The PDK used here is ASAP7 with modified .lib files: the timing, capacitance and power values were changed, while the .lef, .gds and wire RC files are unchanged. All results below are for the modified .lib, and differ from what the original PDK gives.

===== config.mk =====
export PLATFORM = asap7
export DESIGN_NAME = mem_arbiter
export DESIGN_NICKNAME = d
export VERILOG_FILES = /design/src/rtl/mem_arbiter.sv
export SDC_FILE = /design/constraint.sdc
export NUM_CORES = 1
export LEC_CHECK = 0
export BC_NLDM_LIB_FILES = /design/modified/asap7sc7p5t_AO_RVT_FF_nldm_211120.lib /design/modified/asap7sc7p5t_INVBUF_RVT_FF_nldm_220122.lib /design/modified/asap7sc7p5t_OA_RVT_FF_nldm_211120.lib /design/modified/asap7sc7p5t_SIMPLE_RVT_FF_nldm_211120.lib /design/modified/asap7sc7p5t_SEQ_RVT_FF_nldm_220123.lib
export BUFFER_PORTS_ARGS = -buffer_cell BUFx2_ASAP7_75t_R
export CAP_MARGIN = 15
export CORE_AREA = 1 1 36.3 36.5
export CORNER = BC
export CTS_CLUSTER_SIZE = 28
export DETAILED_ROUTE_END_ITERATION = 10
export DIE_AREA = 0 0 37.3 37.5
export PLACE_DENSITY = 0.6
export SETUP_SLACK_MARGIN = 2.0
export SYNTH_ARGS = -nofsm -noshare
export SYNTH_HDL_FRONTEND = slang
export SYNTH_SLANG_ARGS = --single-unit

===== constraint.sdc =====
# times in ps, capacitances in fF
create_clock -name clk_i -period 260 [get_ports clk_i]
set_input_delay 39 -clock clk_i [delete_from_list [all_inputs] [get_ports clk_i]]
set_output_delay 39 -clock clk_i [all_outputs]
set_load 2 [all_outputs]

===== src/rtl/mem_arbiter.sv =====
// mem_arbiter: round-robin arbiter sharing one burst memory port, one transaction in flight.
// Optional response watchdog is compiled in when MEM_ARB_TIMEOUT_EN is defined.
module mem_arbiter #(
  parameter int unsigned num_req_p     = 4,
  parameter int unsigned width_words_p = 4,
  parameter int unsigned timeout_p     = 64
) (
  input  logic                                    clk_i,
  input  logic                                    nreset_i,
  input  logic [num_req_p-1:0]                    req_valid_i,
  output logic [num_req_p-1:0]                    req_ready_o,
  input  logic [num_req_p-1:0]                    req_we_i,
  input  logic [num_req_p-1:0][31:0]              req_addr_i,
  input  logic [num_req_p-1:0][width_words_p*32-1:0] req_wdata_i,
  output logic [num_req_p-1:0]                    resp_valid_o,
  output logic [width_words_p*32-1:0]             resp_data_o,
  output logic                                    mem_valid_o,
  input  logic                                    mem_ready_i,
  output logic                                    mem_we_o,
  output logic [31:0]                             mem_addr_o,
  output logic [width_words_p*32-1:0]             mem_wdata_o,
  input  logic                                    mem_valid_i,
  input  logic [width_words_p*32-1:0]             mem_data_i,
  output logic                                    error_o
);

  localparam int unsigned idx_w_lp = (num_req_p > 1) ? $clog2(num_req_p) : 1;

  if (num_req_p < 2 || timeout_p == 0) begin : g_cfg_check
    $error("mem_arbiter: num_req_p must be >= 2 and timeout_p must be nonzero");
  end

  typedef enum logic [1:0] {
    ST_IDLE,
    ST_ISSUE,
    ST_WAIT
  } state_e;

  state_e               state;
  logic [idx_w_lp-1:0]  rr_ptr;
  logic [idx_w_lp-1:0]  grant_idx;
  logic [idx_w_lp-1:0]  winner;
  logic [idx_w_lp-1:0]  cand;
  logic                 found;
  logic [num_req_p-1:0] grant_onehot;
  logic                 timeout_hit;

  // Search starts just after the last served requester, so it ends up lowest priority.
  always_comb begin
    winner = rr_ptr;
    cand   = '0;
    found  = 1'b0;
    for (int unsigned k = 1; k <= num_req_p; k++) begin
      cand = idx_w_lp'((32'(rr_ptr) + k) % num_req_p);
      if (!found && req_valid_i[cand]) begin
        winner = cand;
        found  = 1'b1;
      end
    end
  end

  always_comb begin
    req_ready_o = '0;
    if (state == ST_IDLE && found) begin
      req_ready_o[winner] = 1'b1;
    end
  end

  always_comb begin
    grant_onehot            = '0;
    grant_onehot[grant_idx] = 1'b1;
  end

  always_ff @(posedge clk_i or negedge nreset_i) begin
    if (!nreset_i) begin
      state        <= ST_IDLE;
      rr_ptr       <= idx_w_lp'(num_req_p - 1);
      grant_idx    <= '0;
      mem_valid_o  <= 1'b0;
      mem_we_o     <= 1'b0;
      mem_addr_o   <= '0;
      mem_wdata_o  <= '0;
      resp_valid_o <= '0;
      resp_data_o  <= '0;
    end else begin
      resp_valid_o <= '0;
      case (state)
        ST_IDLE: begin
          if (found) begin
            grant_idx   <= winner;
            mem_we_o    <= req_we_i[winner];
            mem_addr_o  <= req_addr_i[winner];
            mem_wdata_o <= req_wdata_i[winner];
            mem_valid_o <= 1'b1;
            state       <= ST_ISSUE;
          end
        end
        ST_ISSUE: begin
          if (timeout_hit) begin
            mem_valid_o  <= 1'b0;
            resp_valid_o <= grant_onehot;
            rr_ptr       <= grant_idx;
            state        <= ST_IDLE;
          end else if (mem_ready_i) begin
            mem_valid_o <= 1'b0;
            state       <= ST_WAIT;
          end
        end
        ST_WAIT: begin
          // A real response arriving on the watchdog cycle wins over the timeout.
          if (mem_valid_i) begin
            resp_valid_o <= grant_onehot;
            resp_data_o  <= mem_data_i;
            rr_ptr       <= grant_idx;
            state        <= ST_IDLE;
          end else if (timeout_hit) begin
            resp_valid_o <= grant_onehot;
            rr_ptr       <= grant_idx;
            state        <= ST_IDLE;
          end
        end
        default: state <= ST_IDLE;
      endcase
    end
  end

`ifdef MEM_ARB_TIMEOUT_EN
  localparam int unsigned tmo_w_lp = $clog2(timeout_p + 1);

  logic [tmo_w_lp-1:0] tmo_cnt;
  logic                err_q;

  assign timeout_hit = (state != ST_IDLE) && (tmo_cnt == tmo_w_lp'(timeout_p - 1));
  assign error_o     = err_q;

  always_ff @(posedge clk_i or negedge nreset_i) begin
    if (!nreset_i) begin
      tmo_cnt <= '0;
      err_q   <= 1'b0;
    end else begin
      if (state == ST_IDLE) begin
        tmo_cnt <= '0;
      end else if (!timeout_hit) begin
        tmo_cnt <= tmo_cnt + tmo_w_lp'(1);
      end
      if (timeout_hit && !(state == ST_WAIT && mem_valid_i)) begin
        err_q <= 1'b1;
      end
    end
  end
`else
  assign timeout_hit = 1'b0;
  assign error_o     = 1'b0;
`endif

`ifndef SYNTHESIS
  mem_resp_only_in_wait_a : assert property (
    @(posedge clk_i) disable iff (!nreset_i) mem_valid_i |-> (state == ST_WAIT)
  );
`endif

endmodule


===== asap7_excerpts/config.mk =====
# Excerpt of asap7/config.mk
# A value set with ?= is a default, which the design's own settings replace.
export DONT_USE_CELLS          = *x1p*_ASAP7* *xp*_ASAP7*
export DONT_USE_CELLS          += SDF* ICG*
export IO_PLACER_H             ?= M4
export IO_PLACER_V             ?= M5
export MIN_ROUTING_LAYER       ?= M2
export MIN_CLK_ROUTING_LAYER   ?= M4
export MAX_ROUTING_LAYER       ?= M7

===== asap7_excerpts/tech.lef =====
# Excerpt of asap7/lef/asap7_tech_1x_201209.lef
LAYER M1
  TYPE ROUTING ;
  DIRECTION VERTICAL ;
  PITCH 0.036 ;
  WIDTH 0.018 ;
END M1
LAYER M2
  TYPE ROUTING ;
  DIRECTION HORIZONTAL ;
  WIDTH 0.018 ;
  PITCH 0.045 0.036 ;
END M2
LAYER M3
  TYPE ROUTING ;
  DIRECTION VERTICAL ;
  PITCH 0.036 ;
  WIDTH 0.018 ;
END M3
LAYER M4
  TYPE ROUTING ;
  DIRECTION HORIZONTAL ;
  PITCH 0.048 ;
  WIDTH 0.024 ;
END M4
LAYER M5
  TYPE ROUTING ;
  DIRECTION VERTICAL ;
  PITCH 0.048 ;
  WIDTH 0.024 ;
END M5
LAYER M6
  TYPE ROUTING ;
  DIRECTION HORIZONTAL ;
  PITCH 0.064 ;
  WIDTH 0.032 ;
END M6
LAYER M7
  TYPE ROUTING ;
  DIRECTION VERTICAL ;
  PITCH 0.064 ;
  WIDTH 0.032 ;
  TYPE ROUTING ;
  DIRECTION VERTICAL ;
END M7
# Excerpt of asap7/lef/asap7sc7p5t_28_R_1x_220121a.lef
SITE asap7sc7p5t
  CLASS CORE ;
  SIZE 0.054 BY 0.270 ;
END asap7sc7p5t

===== asap7_excerpts/setRC.tcl =====
# Excerpt of asap7/setRC.tcl
# kohm/um and fF/um, for estimates until the routed wires are extracted.
set_layer_rc -layer M2 -resistance 4.62311E-02 -capacitance 1.84542E-01
set_layer_rc -layer M3 -resistance 3.63251E-02 -capacitance 1.53955E-01
set_layer_rc -layer M4 -resistance 2.03083E-02 -capacitance 1.89434E-01
set_layer_rc -layer M5 -resistance 1.93005E-02 -capacitance 1.71593E-01
set_layer_rc -layer M6 -resistance 1.18619E-02 -capacitance 1.76146E-01
set_layer_rc -layer M7 -resistance 1.25311E-02 -capacitance 1.47030E-01
set_wire_rc -signal -resistance 3.23151E-02 -capacitance 1.73323E-01
set_wire_rc -clock -resistance 5.13971E-02 -capacitance 1.44549E-01

===== asap7_excerpts/modified/cells.lib =====
/* Modified .lib (not the original ASAP7 values) */
/* Excerpt of the modified library that the flow read. It holds, for a selection of cell families,
   the type with the most instances after synthesis of the first run. Some cells of the worst setup
   path after synthesis of the first run are included. Some of that path's arcs have their delay
   table, with only the index points near the path's slews and loads. Of an arc's conditions, only
   those that set its delay on the path are kept. The other tables are samples, cut to their first
   index points. All files have the units and conditions of the first. Other cells, attributes and
   tables are omitted. */
/* /design/modified/asap7sc7p5t_AO_RVT_FF_nldm_211120.lib (modified) */
library (asap7sc7p5t_AO_RVT_FF_nldm_211120) {
  delay_model : table_lookup;
  capacitive_load_unit (1,ff);
  leakage_power_unit : "1pW";
  time_unit : "1ps";
  voltage_unit : "1V";
  nom_voltage : 0.77;
  lu_table_template (delay_template_7x7_x1) {
    variable_1 : input_net_transition;
    variable_2 : total_output_net_capacitance;
  }
  cell (AO22x1_ASAP7_75t_R) {
    area : 0.13122;
    leakage_power () {
      value : 147.349;
    }
    pin (Y) {
      direction : output;
      function : "(A1 * A2) + (B1 * B2)";
      timing () {
        related_pin : "A1";
        timing_sense : positive_unate;
        timing_type : combinational;
        cell_rise (delay_template_7x7_x1) {
          index_1 ("5, 10");
          index_2 ("0.72, 1.44, 2.88");
          values ( \
            "11.6835, 13.5518, 16.7756", \
            "12.4074, 14.2733, 17.497" \
          );
        }
      }
    }
    pin (A1) {
      direction : input;
      capacitance : 0.440028;
      rise_capacitance : 0.440028;
      fall_capacitance : 0.43978;
    }
    pin (A2) {
      direction : input;
      capacitance : 0.478159;
      rise_capacitance : 0.472288;
      fall_capacitance : 0.478159;
    }
    pin (B1) {
      direction : input;
      capacitance : 0.465855;
      rise_capacitance : 0.465855;
      fall_capacitance : 0.460352;
    }
    pin (B2) {
      direction : input;
      capacitance : 0.494097;
      rise_capacitance : 0.494097;
      fall_capacitance : 0.493485;
    }
  }
}
/* /design/modified/asap7sc7p5t_INVBUF_RVT_FF_nldm_220122.lib (modified) */
library (asap7sc7p5t_INVBUF_RVT_FF_nldm_211120) {
  lu_table_template (delay_template_7x7_x1) {
    variable_1 : input_net_transition;
    variable_2 : total_output_net_capacitance;
  }
  cell (BUFx12f_ASAP7_75t_R) {
    area : 0.26244;
    pin (Y) {
      direction : output;
      function : "A";
      timing () {
        related_pin : "A";
        timing_sense : positive_unate;
        timing_type : combinational;
        cell_rise (delay_template_7x7_x1) {
          index_1 ("10, 20");
          index_2 ("11.52, 23.04, 46.08");
          values ( \
            "11.8134, 14.3189, 18.8857", \
            "13.7709, 16.2869, 20.864" \
          );
        }
      }
    }
    pin (A) {
      direction : input;
      capacitance : 3.59041;
      rise_capacitance : 3.59041;
      fall_capacitance : 3.58374;
    }
  }
  cell (BUFx2_ASAP7_75t_R) {
    area : 0.0729;
    leakage_power () {
      value : 173.957;
    }
    pin (Y) {
      direction : output;
      function : "A";
    }
    pin (A) {
      direction : input;
      capacitance : 0.796318;
      rise_capacitance : 0.796318;
      fall_capacitance : 0.795854;
    }
  }
  cell (INVx1_ASAP7_75t_R) {
    area : 0.04374;
    leakage_power () {
      value : 58.383;
    }
    pin (Y) {
      direction : output;
      function : "!A";
      timing () {
        related_pin : "A";
        timing_sense : negative_unate;
        timing_type : combinational;
        cell_rise (delay_template_7x7_x1) {
          index_1 ("5, 10");
          index_2 ("0.72, 1.44, 2.88");
          values ( \
            "4.22141, 5.82654, 8.96965", \
            "5.42272, 7.19338, 10.3223" \
          );
        }
      }
    }
    pin (A) {
      direction : input;
      capacitance : 0.615344;
      rise_capacitance : 0.61531;
      fall_capacitance : 0.615344;
    }
  }
}
/* /design/modified/asap7sc7p5t_OA_RVT_FF_nldm_211120.lib (modified) */
library (asap7sc7p5t_OA_RVT_FF_nldm_211120) {
  lu_table_template (delay_template_7x7_x1) {
    variable_1 : input_net_transition;
    variable_2 : total_output_net_capacitance;
  }
  power_lut_template (power_template_7x7_x1) {
    variable_1 : input_transition_time;
    variable_2 : total_output_net_capacitance;
  }
  cell (OA211x2_ASAP7_75t_R) {
    area : 0.11664;
    leakage_power () {
      value : 140.634;
    }
    pin (Y) {
      direction : output;
      function : "(A1 * B * C) + (A2 * B * C)";
      timing () {
        related_pin : "B";
        timing_sense : positive_unate;
        timing_type : combinational;
        when : "(A1 * !A2 * C)";
        cell_rise (delay_template_7x7_x1) {
          index_1 ("20, 40, 80");
          index_2 ("1.44, 2.88, 5.76");
          values ( \
            "18.5118, 20.8105, 24.6303", \
            "21.1844, 23.5026, 27.3729", \
            "24.9385, 27.3341, 31.2493" \
          );
        }
      }
      internal_power () {
        related_pin : "C";
        when : "(!A1 * A2 * B)";
        rise_power (power_template_7x7_x1) {
          index_1 ("5, 10, 20");
          index_2 ("1.44, 2.88");
          values ( \
            "0.171728, 0.176218", \
            "0.170136, 0.174473", \
            "0.168159, 0.171824" \
          );
        }
      }
    }
    pin (A1) {
      direction : input;
      capacitance : 0.622341;
      rise_capacitance : 0.617135;
      fall_capacitance : 0.622341;
    }
    pin (A2) {
      direction : input;
      capacitance : 0.655982;
      rise_capacitance : 0.655577;
      fall_capacitance : 0.655982;
    }
    pin (B) {
      direction : input;
      capacitance : 0.50257;
      rise_capacitance : 0.50257;
      fall_capacitance : 0.494835;
    }
    pin (C) {
      direction : input;
      capacitance : 0.51435;
      rise_capacitance : 0.51435;
      fall_capacitance : 0.505013;
    }
  }
}
/* /design/modified/asap7sc7p5t_SIMPLE_RVT_FF_nldm_211120.lib (modified) */
library (asap7sc7p5t_SIMPLE_RVT_FF_nldm_250407) {
  lu_table_template (delay_template_7x7) {
    variable_1 : input_net_transition;
    variable_2 : total_output_net_capacitance;
  }
  power_lut_template (power_template_7x7) {
    variable_1 : input_transition_time;
    variable_2 : total_output_net_capacitance;
  }
  cell (AND2x2_ASAP7_75t_R) {
    area : 0.08748;
    pin (Y) {
      direction : output;
      function : "(A * B)";
      timing () {
        related_pin : "A";
        timing_sense : positive_unate;
        timing_type : combinational;
        cell_rise (delay_template_7x7) {
          index_1 ("5, 10, 20");
          index_2 ("1.44, 2.88");
          values ( \
            "14.6598, 17.17", \
            "15.6383, 18.1461", \
            "17.3846, 19.9057" \
          );
        }
      }
    }
    pin (A) {
      direction : input;
      capacitance : 0.695598;
      rise_capacitance : 0.695598;
      fall_capacitance : 0.68171;
    }
    pin (B) {
      direction : input;
      capacitance : 0.709724;
      rise_capacitance : 0.708651;
      fall_capacitance : 0.709724;
    }
  }
  cell (AND3x1_ASAP7_75t_R) {
    area : 0.08748;
    cell_leakage_power : 65.1271;
    leakage_power () {
      value : 65.1271;
    }
    pin (Y) {
      direction : output;
      function : "(A * B * C)";
      internal_power () {
        related_pin : "C";
        rise_power (power_template_7x7) {
          index_1 ("5, 10");
          index_2 ("0.72, 1.44, 2.88");
          values ( \
            "0.344019, 0.353361, 0.364635", \
            "0.333875, 0.343116, 0.354425" \
          );
        }
      }
    }
    pin (A) {
      direction : input;
      capacitance : 0.803586;
      rise_capacitance : 0.802479;
      fall_capacitance : 0.803586;
    }
    pin (B) {
      direction : input;
      capacitance : 0.75331;
      rise_capacitance : 0.75331;
      fall_capacitance : 0.739569;
    }
    pin (C) {
      direction : input;
      capacitance : 0.793863;
      rise_capacitance : 0.793863;
      fall_capacitance : 0.779178;
    }
  }
  cell (NAND2x1_ASAP7_75t_R) {
    area : 0.08748;
    cell_leakage_power : 130.711;
    leakage_power () {
      value : 130.711;
    }
    pin (Y) {
      direction : output;
      function : "(!A) + (!B)";
    }
    pin (A) {
      direction : input;
      capacitance : 1.49978;
      rise_capacitance : 1.49978;
      fall_capacitance : 1.45298;
    }
    pin (B) {
      direction : input;
      capacitance : 1.50196;
      rise_capacitance : 1.49973;
      fall_capacitance : 1.50196;
    }
  }
  cell (NAND2x2_ASAP7_75t_R) {
    area : 0.1458;
    pin (Y) {
      direction : output;
      function : "(!A) + (!B)";
      timing () {
        related_pin : "A";
        timing_sense : negative_unate;
        timing_type : combinational;
        cell_rise (delay_template_7x7) {
          index_1 ("20, 40");
          index_2 ("2.88, 5.76, 11.52");
          values ( \
            "19.7841, 25.3353, 35.7953", \
            "26.328, 33.5668, 45.248" \
          );
        }
      }
    }
    pin (A) {
      direction : input;
      capacitance : 2.91774;
      rise_capacitance : 2.91774;
      fall_capacitance : 2.8303;
    }
    pin (B) {
      direction : input;
      capacitance : 3.08825;
      rise_capacitance : 3.08295;
      fall_capacitance : 3.08825;
    }
  }
  cell (NOR2x1_ASAP7_75t_R) {
    area : 0.08748;
    cell_leakage_power : 48.6253;
    leakage_power () {
      value : 48.6253;
    }
    pin (Y) {
      direction : output;
      function : "(!A * !B)";
      timing () {
        related_pin : "A";
        timing_sense : negative_unate;
        timing_type : combinational;
        cell_fall (delay_template_7x7) {
          index_1 ("5, 10, 20");
          index_2 ("1.44, 2.88, 5.76");
          values ( \
            "7.43827, 10.3652, 16.1058", \
            "8.73511, 11.6795, 17.4442", \
            "11.0949, 14.3513, 20.1514" \
          );
        }
      }
    }
    pin (A) {
      direction : input;
      capacitance : 1.37269;
      rise_capacitance : 1.32647;
      fall_capacitance : 1.37269;
    }
    pin (B) {
      direction : input;
      capacitance : 1.39128;
      rise_capacitance : 1.39128;
      fall_capacitance : 1.38881;
    }
  }
  cell (OR2x2_ASAP7_75t_R) {
    area : 0.08748;
    pin (Y) {
      direction : output;
      function : "(A) + (B)";
      timing () {
        related_pin : "A";
        timing_sense : positive_unate;
        timing_type : combinational;
        cell_rise (delay_template_7x7) {
          index_1 ("5, 10, 20, 40");
          index_2 ("1.44, 2.88");
          values ( \
            "11.5698, 13.4776", \
            "12.834, 14.7368", \
            "15.2166, 17.1194", \
            "18.6691, 20.6096" \
          );
        }
      }
    }
    pin (A) {
      direction : input;
      capacitance : 0.539672;
      rise_capacitance : 0.52782;
      fall_capacitance : 0.539672;
    }
    pin (B) {
      direction : input;
      capacitance : 0.537719;
      rise_capacitance : 0.537719;
      fall_capacitance : 0.537183;
    }
  }
  cell (OR4x1_ASAP7_75t_R) {
    area : 0.10206;
    cell_leakage_power : 66.2414;
    leakage_power () {
      value : 66.2414;
    }
    pin (Y) {
      direction : output;
      function : "(A) + (B) + (C) + (D)";
    }
    pin (A) {
      direction : input;
      capacitance : 0.617514;
      rise_capacitance : 0.617514;
      fall_capacitance : 0.616057;
    }
    pin (B) {
      direction : input;
      capacitance : 0.576826;
      rise_capacitance : 0.566015;
      fall_capacitance : 0.576826;
    }
    pin (C) {
      direction : input;
      capacitance : 0.575594;
      rise_capacitance : 0.563686;
      fall_capacitance : 0.575594;
    }
    pin (D) {
      direction : input;
      capacitance : 0.592616;
      rise_capacitance : 0.57967;
      fall_capacitance : 0.592616;
    }
  }
  cell (TIEHIx1_ASAP7_75t_R) {
    area : 0.04374;
    cell_leakage_power : 1.35781;
    leakage_power () {
      value : 1.35781;
    }
    pin (H) {
      direction : output;
      function : "1";
    }
  }
}
/* /design/modified/asap7sc7p5t_SEQ_RVT_FF_nldm_220123.lib (modified) */
library (asap7sc7p5t_SEQ_RVT_FF_nldm_220123) {
  lu_table_template (delay_template_7x7) {
    variable_1 : input_net_transition;
    variable_2 : total_output_net_capacitance;
  }
  power_lut_template (passive_power_template_7x1) {
    variable_1 : input_transition_time;
  }
  cell (DFFASRHQNx1_ASAP7_75t_R) {
    area : 0.37908;
    leakage_power () {
      value : 194.484;
    }
    pin (QN) {
      direction : output;
      function : "IQN";
      timing () {
        related_pin : "CLK";
        timing_sense : non_unate;
        timing_type : rising_edge;
        cell_fall (delay_template_7x7) {
          index_1 ("5, 10");
          index_2 ("2.88, 5.76, 11.52, 23.04");
          values ( \
            "36.9377, 44.548, 56.8213, 78.7301", \
            "38.1527, 45.7607, 58.0335, 79.9235" \
          );
        }
      }
    }
    pin (CLK) {
      direction : input;
      capacitance : 0.472963;
      rise_capacitance : 0.472963;
      fall_capacitance : 0.472781;
      internal_power () {
        when : "(!D * !RESETN * !SETN * !QN)";
        rise_power (passive_power_template_7x1) {
          index_1 ("5, 10");
          values ( \
            "0.344535, 0.33955" \
          );
        }
      }
    }
    pin (D) {
      direction : input;
      capacitance : 0.586023;
      rise_capacitance : 0.586023;
      fall_capacitance : 0.58328;
    }
    pin (RESETN) {
      direction : input;
      capacitance : 0.754734;
      rise_capacitance : 0.754734;
      fall_capacitance : 0.752285;
    }
    pin (SETN) {
      direction : input;
      capacitance : 1.09459;
      rise_capacitance : 1.09238;
      fall_capacitance : 1.09459;
    }
    ff (IQN,IQNN) {
      clear : "!SETN";
      clocked_on : "CLK";
      next_state : "!D";
      preset : "!RESETN";
    }
  }
}

The following results are with the modified .lib, not the original.
The excerpt's cells in the synthesized netlist of the first run

Cells by type:

| library cell                  | count | area (sq um) |
|---|---|---|
| AND3x1                        | 808   | 70.684 |
| AND2x2                        | 447   | 39.104 |
| BUFx2                         | 332   | 24.203 |
| OA211x2                       | 325   | 37.908 |
| OR4x1                         | 322   | 32.863 |
| INVx1                         | 303   | 13.253 |
| DFFASRHQNx1                   | 300   | 113.724 |
| NAND2x1                       | 166   | 14.522 |
| AO22x1                        | 161   | 21.126 |
| NOR2x1                        | 6     | 0.525 |
| OR2x2                         | 6     | 0.525 |
| BUFx12f                       | 3     | 0.787 |
| NAND2x2                       | 2     | 0.292 |
| TIEHIx1                       | 1     | 0.044 |
| types not in the excerpt (14) | 200   | 19.931 |
| all cells                     | 3382  | 389.490 |

Worst setup path after synthesis of the first run, arc by arc

No wires, ideal clock.

Kind: reg2out
Clock arrival at the launching flip-flop: 0.0 ps

Arc by arc:

| library cell | pins    | edges      | input slew (ps) | load (fF) | cell delay (ps) |
|---|---|---|---|---|---|
| DFFASRHQNx1  | CLK->QN | rise->fall | 0.0             | 6.89      | 45.7 |
| NAND2x2      | A->Y    | fall->rise | 36.0            | 3.38      | 26.2 |
| OA211x2      | B->Y    | rise->rise | 29.4            | 1.84      | 20.4 |
| BUFx6f       | A->Y    | rise->rise | 9.4             | 9.69      | 12.7 |
| OR2x2        | A->Y    | rise->rise | 10.2            | 1.84      | 13.4 |
| BUFx6f       | A->Y    | rise->rise | 7.3             | 10.76     | 12.6 |
| BUFx12f      | A->Y    | rise->rise | 11.0            | 15.88     | 13.0 |
| BUFx6f       | A->Y    | rise->rise | 10.1            | 7.48      | 12.0 |
| AND2x2       | A->Y    | rise->rise | 8.5             | 2.65      | 17.5 |
| NOR2x1       | A->Y    | rise->fall | 12.2            | 2.00      | 10.4 |

Arrival time: 183.9 ps
Data required time: 221.0 ps
Setup slack: 37.1 ps

The following results are with the modified .lib, not the original.
==> reports/metrics.cfg, run 1 <==
[global_routing]
grt_max_degree=65
grt_overflow=0
grt_pass1_vias=37100
grt_usage_pct=14.4
grt_pass1_wl_um=24500

[logic_synthesis]
synth_cell_types=28
synthTopCellsByArea=DFFASRHQNx1, AND3x1, AND2x2, OA211x2, OR4x1
yosys.area.top_type=DFFASRHQNx1
syn_area_per_cell_um2=0.115
ys_dominant_reg_cell=DFFASRHQNx1
synthCells=3382
yosysWarnings=1
syn-cell-area_um2=389
synth_common_cells=AND3x1, AND2x2, BUFx2
synth.most_common_cell=AND3x1
ys_ff_latch=300
ys_seq_area_share_pct=29.2
synthArstFlopShare_pct=100
synth_top_cell_area_share_pct=29.2

[sta]
relSlewSlack_pct=48.0
setup_viol=1
max_freq_mhz=3810
layout_min_cycle_time_ps=262
layout_setup_ws_ps=-2.40
timing.final.hold_violations=0
tns_ps=-2.40
rsz0062_at_grt=yes
fin_crit_sh_pct=101
whs_ps=6.84
tightest_slew_ps=167
fin_worst_skew_ps=8.04
slew_violations=0

[run_status]
status=finished, violations left
failed_checks=negative setup slack

[placed_design]
gp_congestion=0.614
place_inst=4864
hpwl_um=12900
placed_cell_area_um2=477
portBuffers=1077
pre_cts_ws_ps=-3.16

[clock_tree]
cts_buffers=16
cts.htree.levels=1
clock-root-buffer=BUFx8
clkTransAtPathRegs_ps=14
max-clock-path-buffers=3
clk_latency_ps=62
cts_tree=built
clock_sinks=300

[route]
postRouteAntennaNets=0
wl_m4_um=3010
drt-initial-drc-count=1173
drtPass1Iterations=4
viasPerCell=8.05
routed_wl_um=17700
wl_m2_um=5640
route.detailed.wl_per_inst_um=3.32
dr_total_vias=42800
wl_m3_um=7970
drcViolationCount=0

[finish]
area_growth_pct=32.6
fin_nets=5760
drive_gt1_share_pct=50.0
antenna_cells=0
final_area_um2=516
fin_cells=5317

[floorplan]
ioPinCount=1079
core_um2=1250
rows=131
die-area_um2=1400
start_util_pct=31.2
fp.dieW_um=37.3
die_h_um=37.5

[worst_setup_path]
r2r_start=rr_ptr[0]
worst-setup-path-type=reg -> out
endpoint_kind=output pin
crit_start=rr_ptr[0]
required_ps=221
cp_max_fo=3
startpoint_type=flip-flop
crit_arrival_ps=223

[flow_run]
cap_violations=0

[min_path]
holdCritStartpoint=req_addr_i[14]
min_path_type=in -> reg

[power]
power_density_nw_per_um2=31400
p_leak_nw=433
ir_worst_vdd_mv=8.90

==> layout make-up <==
class	count	area, um^2
clock inverters	6	1.55
fillers	6525	731
well taps	328	9.56
flip-flops and latches	300	114
inverters	304	13.4
repair buffers	1663	128
tie cells	301	13.2
multi-input cells	2394	232
clock buffers	21	5.34
==> power by group <==
group | internal (mW) | switching, mW
registers | 3.14 | 0.593
clock network | 0.758 | 0.733
logic | 5.15 | 5.83
==> stage by stage <==
step | total power, mW | util (%)
after CTS | 16.1 | 41.3
final | 16.2 | 41.4
after global routing | 16.7 | 41.4
after detailed placement | 14.3 | 38.3
after floorplan | 11.8 | -
after global placement | 14.3 | 38.3
==> path summary, 6_finish.rpt <==
| path | end | slack [ps] | depth (start not counted) |
|---|---|---|---|
| max | req_ready_o[0] | -2 | 7 |
| min | mem_addr_o[14] | 7 | 3 |
| max reg2reg | mem_wdata_o[82] | 10 | 8 |
| min reg2reg | resp_data_o[123] | 37 | 2 |
| max in group asynchronous | resp_data_o[38] | 166 | 4 |
| min in group asynchronous | mem_addr_o[1] | 16 | 3 |
==> cell usage in the layout, fill, tap and decap left out, types with 2 or more instances in the layout <==
master	count
BUFx2	1470
AND3x1	807
AND2x2	446
OA211x2	325
OR4x1	322
INVx1	302
DFFASRHQNx1	300
TIEHIx1	300
NAND2x1	165
AO22x1	161
BUFx3	135
AO21x1	125
BUFx6f	56
BUFx16f	13
OA21x2	12
OR2x2	5
NOR2x1	4
OR3x1	3
NAND2x2	3
OAI21x1	3
INVx4	3
BUFx8	3
INVx6	2
OR3x4	2
NOR2x2	2
OR3x2	2
BUFx4f	2
CKINVDCx6p67	2
BUFx4	2
BUFx12f	2
==> routing by layer <==
metal	share of wire (%)	global-route usage, %
M2	32	30.8
M3	45	27.7
M4	17	7.57
M5	5.9	4.68
M6	0.14	0.101
M7	0	0
==> critical path, cell delays in order (launching register included) <==
cell and delay, ps:
DFFASRHQNx1 36, BUFx3 15, NAND2x2 10, OA211x2 25, OR2x6 18, NAND2x2 19, NOR2x1 19, BUFx3 15
==> flip-flops by register name, summed over array words and instances, names as in the netlist <==
| register | cells |
|---|---|
| resp_data_o | 128 |
| mem_we_o | 1 |
| mem_addr_o | 32 |
| resp_valid_o | 4 |
| grant_idx | 2 |
| mem_valid_o | 1 |
| mem_wdata_o | 128 |
| state | 2 |
| rr_ptr | 2 |
==> kinds of logic after synthesis <==
logic type	count (synthesis)	synth area share, %
flops	300	29.2
buf+inv	687	11.5
simple gates	1766	40.9
compound gates	627	18.4
other cells	2	0.0225
==> what timing repair did <==
item                                    4_1_cts  5_1_grt
endpoints found under the setup margin        4        4
gates resized for setup                      13        1
cloned                                        2        0
pin swaps                                    10        7
hold buffers                                398        0
hold endpoints to repair                    303        0
setup buffers                                16       10
(Power assumes the default switching activity.)
==> run 2: changes to the inputs <==
--- a/config.mk
+++ b/config.mk
@@ -14,6 +14,7 @@
 export DETAILED_ROUTE_END_ITERATION = 10
 export DIE_AREA = 0 0 37.3 37.5
 export PLACE_DENSITY = 0.6
+export REMOVE_ABC_BUFFERS = 1
 export SETUP_SLACK_MARGIN = 2.0
 export SYNTH_ARGS = -nofsm -noshare
 export SYNTH_HDL_FRONTEND = slang
The following results are with the modified .lib, not the original.
==> reports/metrics.cfg, run 2 (synthesis results as in run 1) <==
[sta]
slew_violations=0
layout_setup_ws_ps=-8.35
setup_viol=20
max_freq_mhz=3730
rsz0062_at_grt=yes
layout_min_cycle_time_ps=268
timing.final.hold_violations=0
tightest_slew_ps=264
fin_worst_skew_ps=6.09
relSlewSlack_pct=17.4
fin_crit_sh_pct=103
whs_ps=5.17

[worst_setup_path]
cp_max_fo=67
slowest_stage=AND2x4
worst-setup-path-type=reg -> reg
r2r_start=rr_ptr[1]
cp_slowest_stage_delay_ps=45
endpoint_kind=flip-flop
ff2ff_setup_slack_ps=-8
reg2reg_to=mem_wdata_o[35]
required_ps=314
startpoint_type=flip-flop
r2r_cells=8
crit_chain=BUFx3, INVx6, BUFx6f, BUFx12f, AND2x4, AO22x1, OR4x1, OA211x2
crit_arrival_ps=322

[power]
power_frac_comb_pct=68.3
p_int_mw=9.18
power_switching_mw=7.25
power_density_nw_per_um2=31900
seqPwrFrac_pct=22.7
ir_worst_vdd_mv=10.9
clkPwrFrac_pct=9.0
sw_frac_of_total_pct=44.1
finalPower_mw=16.4
p_leak_nw=433

[finish]
most-common-layout-cells=BUFx2, AND3x1, AND2x2
area_growth_pct=32.2
antenna_cells=0
top_regs=mem_wdata_o (128), resp_data_o (128), mem_addr_o (32)
final_common_cell=BUFx2
fin_nets=5722
drive_gt1_share_pct=49.6

[floorplan]
rows=131
core_um2=1250
die-area_um2=1400
die_h_um=37.5
start_util_pct=31.2
fp.dieW_um=37.3
ioPinCount=1079

[route]
route.detailed.wl_per_inst_um=3.32
drtPass1Iterations=5
viasPerCell=8.12
dr_total_vias=42900
postRouteAntennaNets=0
drcViolationCount=0
drt-initial-drc-count=1135
routed_wl_um=17500

[run_status]
status=finished, violations left
failed_checks=negative setup slack

[clock_tree]
clock_sinks=300
clock-root-buffer=BUFx8
cts_buffers=16
cts_tree=built
cts.htree.levels=1
clkTransAtPathRegs_ps=20
max-clock-path-buffers=3
clk_latency_ps=58

[min_path]
min_path_type=in -> reg
hold_path_depth=3
holdCritStartpoint=req_wdata_i[59]
holdPathEnd=mem_wdata_o[59]

[global_routing]
grt_max_degree=68
grt_usage_pct=14.2
grt_overflow=0
grt_pass1_wl_um=24300
grt_pass1_vias=37200

[placed_design]
gp_congestion=0.622
hpwl_um=12800
portBuffers=1077

[flow_run]
cap_violations=0

run 2: worst max path at each step:
stage,depth (start not counted),startpoint,endpoint,slack (ps)
after floorplan,5,rr_ptr[1],req_ready_o[0],-1554
after global placement,8,req_valid_i[0],mem_wdata_o[92],18
after detailed placement,7,req_valid_i[1],req_ready_o[2],19
after CTS,7,rr_ptr[0],req_ready_o[1],2
after global routing,11,rr_ptr[0],mem_wdata_o[24],-6
final,8,rr_ptr[1],mem_wdata_o[35],-8
run 2: power by group through the flow:
stage / Sequential [mW] / Clock (mW) / Combinational, mW
floorplan: 3.70 / 0 / 5.45
global placement: 3.77 / 0 / 10.6
detailed placement: 3.76 / 0 / 10.7
CTS: 3.72 / 1.49 / 11.0
global route: 3.76 / 1.53 / 11.6
finish: 3.73 / 1.48 / 11.2
run 2: timing repair:
action                                 CTS  global route
setup buffers                           25             4
pin swaps                               10            20
cloned                                   4             1
gates resized for setup                  8            20
endpoints found under the hold margin  317             0
setup endpoints to repair                4            30
hold buffers                           346             0
run 2: worst max-delay path, delay by kind of cell (launching register included):
family | cells | cell delay, ps
buffers and inverters | 4 | 43
DFF | 1 | 35
and+or+nand+nor | 2 | 66
AOI/OAI and AO/OA | 2 | 35
run 2: cell type report:
| class | instances | area [um^2] |
|---|---|---|
| fillers | 6573 | 732 |
| multi-input cells | 2394 | 232 |
| repair buffers | 1625 | 126 |
| flip-flops and latches | 300 | 114 |
| inverters | 304 | 13.4 |
| tie cells | 301 | 13.2 |
| well taps | 328 | 9.56 |
| clock buffers | 20 | 5.31 |
| clock inverters | 7 | 1.63 |
run 2: metrics by stage:
step / instance area, um^2 / TNS (ps) / util, % / cells / setup WS [ps]
after floorplan: 371 / -264228 / - / 3298 / -1554
after global placement: 479 / 0 / 38.4 / 4873 / 18.4
after detailed placement: 479 / 0 / 38.4 / 4873 / 19.2
after CTS: 514 / 0 / 41.2 / 5274 / 2.50
after global routing: 515 / -101 / 41.3 / 5279 / -5.78
final: 515 / -87.8 / 41.3 / 5279 / -8.35
run 2: metal layers:
layer / global-route usage [%] / vias to the layer above / routed length, um
M6: 0 / 0 / 0
M3: 26.7 / 4263 / 7680
M5: 4.83 / 2 / 1060
M7: 0 / - / 0
M1: - / 14900 / -
M2: 32.1 / 23000 / 5870
M4: 6.30 / 718 / 2900
==> run 3: changes to the inputs <==
--- a/config.mk
+++ b/config.mk
@@ -13,7 +13,8 @@
 export CTS_CLUSTER_SIZE = 28
 export DETAILED_ROUTE_END_ITERATION = 10
 export DIE_AREA = 0 0 37.3 37.5
-export PLACE_DENSITY = 0.6
+export GPL_ROUTABILITY_DRIVEN = 0
+export PLACE_DENSITY = 0.55
 export REMOVE_ABC_BUFFERS = 1
 export SETUP_SLACK_MARGIN = 2.0
 export SYNTH_ARGS = -nofsm -noshare
==> constraint.sdc (replaced) <==
# times in ps, capacitances in fF
create_clock -name clk_i -period 320 [get_ports clk_i]
set_input_delay 48 -clock clk_i [delete_from_list [all_inputs] [get_ports clk_i]]
set_output_delay 48 -clock clk_i [all_outputs]
set_load 2 [all_outputs]
The following results are with the modified .lib, not the original.
==> reports/metrics.cfg, run 3 (synthesis results as in run 1) <==
[power]
clkPwrFrac_pct=9.5
sw_frac_of_total_pct=44.7
p_leak_nw=387
p_int_mw=7.16
seqPwrFrac_pct=23.5
power_switching_mw=5.79
power_density_nw_per_um2=26800
power_frac_comb_pct=67.1
ir_worst_vdd_mv=9.81

[sta]
timing.final.hold_violations=0
relSlewSlack_pct=-2.75
setup_viol=16
tns_ps=-35.5
rsz0062_at_grt=no
max_freq_mhz=3080
slew_violations=20
fin_crit_sh_pct=101
layout_setup_ws_ps=-4.51
layout_min_cycle_time_ps=325
tightest_slew_ps=329
fin_worst_skew_ps=5.17

[placed_design]
place_inst=4835
portBuffers=1077
hpwl_um=12800

[clock_tree]
clk_latency_ps=58
cts.htree.levels=1
clock-root-buffer=BUFx8
cts_buffers=16
max-clock-path-buffers=3
cts_tree=built
clock_sinks=300
clkTransAtPathRegs_ps=13

[floorplan]
ioPinCount=1079
rows=131
start_util_pct=31.2
die-area_um2=1400
core_um2=1250
die_h_um=37.5
fp.dieW_um=37.3

[global_routing]
grt_pass1_wl_um=24000
grt_overflow=0
grt_pass1_vias=34900
grt_max_degree=83
grt_usage_pct=14.2

[route]
wl_m2_um=6050
postRouteAntennaNets=0
drtPass1Iterations=4
drcViolationCount=0
route.detailed.wl_per_inst_um=3.62
routed_wl_um=17700
viasPerCell=8.35
wl_m3_um=7770
dr_total_vias=40900
wl_m4_um=2850
drt-initial-drc-count=1042

[finish]
most-common-layout-cells=BUFx2, AND3x1, AND2x2
multi_input_area_um2=232
fin_cells=4893
final_common_cell=BUFx2
fillers=6805
drive_gt1_share_pct=45.3
area_growth_pct=24.0
regArea_um2=114
fin_nets=5336
antenna_cells=0
top_regs=mem_wdata_o (128), resp_data_o (128), mem_addr_o (32)

[run_status]
status=finished, violations left
failed_checks=max-slew violations, negative setup slack

[worst_setup_path]
required_ps=372
ff2ff_setup_slack_ps=-5
crit_arrival_ps=376
worst-setup-path-type=reg -> reg
r2r_start=rr_ptr[0]
endpoint_kind=flip-flop
reg2reg_to=mem_wdata_o[58]
r2r_cells=8
startpoint_type=flip-flop
cp_max_fo=82

[flow_run]
cap_violations=0

[min_path]
min_path_type=in -> async

## run 3: power by group through the flow
stage                     logic, mW  registers [mW]  clock network (mW)
final                          8.68            3.04                1.23
after global routing           8.95            3.06                1.28
after CTS                      8.55            3.04                1.24
after detailed placement       8.51            3.07                   0
after global placement         8.48            3.08                   0
after floorplan                4.88            3.03                   0
## run 3: how the worst max path moves through the flow
| stage | from | to | slack, ps | depth (start not counted) |
|---|---|---|---|---|
| final | rr_ptr[0] | mem_wdata_o[58] | -5 | 8 |
| after global routing | rr_ptr[0] | mem_addr_o[5] | 2 | 8 |
| after CTS | rr_ptr[1] | req_ready_o[1] | 9 | 6 |
| after detailed placement | rr_ptr[1] | req_ready_o[2] | 14 | 6 |
| after global placement | rr_ptr[1] | req_ready_o[2] | 14 | 6 |
| after floorplan | rr_ptr[1] | req_ready_o[0] | -1503 | 5 |
## run 3: critical path, cell delays in order (launching register included)
cell         delay [ps]
DFFASRHQNx1          32
BUFx3                15
BUFx3                12
NAND2x2              10
OA211x2              31
BUFx6f               15
OA211x2              56
OR4x1                22
OA211x2              20
## run 3: final cells by class
type                       instances  share of cell area, %
clock buffer                      21                   1.17
timing repair inverter             1                 0.0181
tie                              301                   2.73
multi-input combinational       2394                   48.0
inverter                         304                   2.78
timing repair buffer            1238                   19.6
clock inverter                     6                  0.211
sequential                       300                   23.5
tap                              328                   1.98
## run 3: stage by stage
| stage | power [mW] | setup WS [ps] | hold slack [ps] | utilization, % | area [um^2] |
|---|---|---|---|---|---|
| 3_5_place_dp | 11.6 | 13.7 | 36.2 | 38.0 | 474 |
| 3_3_place_gp | 11.6 | 13.8 | 36.2 | 38.0 | 474 |
| 4_1_cts | 12.8 | 8.87 | 0.196 | 38.7 | 482 |
| 5_1_grt | 13.3 | 2.38 | 1.96 | 38.7 | 483 |
| 6_report | 13.0 | -4.51 | 1.72 | 38.7 | 483 |
| 2_1_floorplan | 7.91 | -1503 | 27.6 | - | 371 |
## run 3: per-layer routing
layer	GRT usage (%)	up-vias	part of all wire (%)
M1	-	14100	-
M2	31.1	22300	34
M3	26.4	3767	44
M4	7.91	660	16
M5	4.71	10	5.8
M6	0	2	0.056
M7	0	-	0
## run 3: repair_timing
item / in CTS / in global routing
setup buffers: 1 / 5
hold buffers: 23 / 0
pin swaps: 1 / 3
gates resized for setup: 2 / 2
cloned: 0 / 2
endpoints found under the setup margin: 4 / 11
endpoints found under the hold margin: 38 / 0
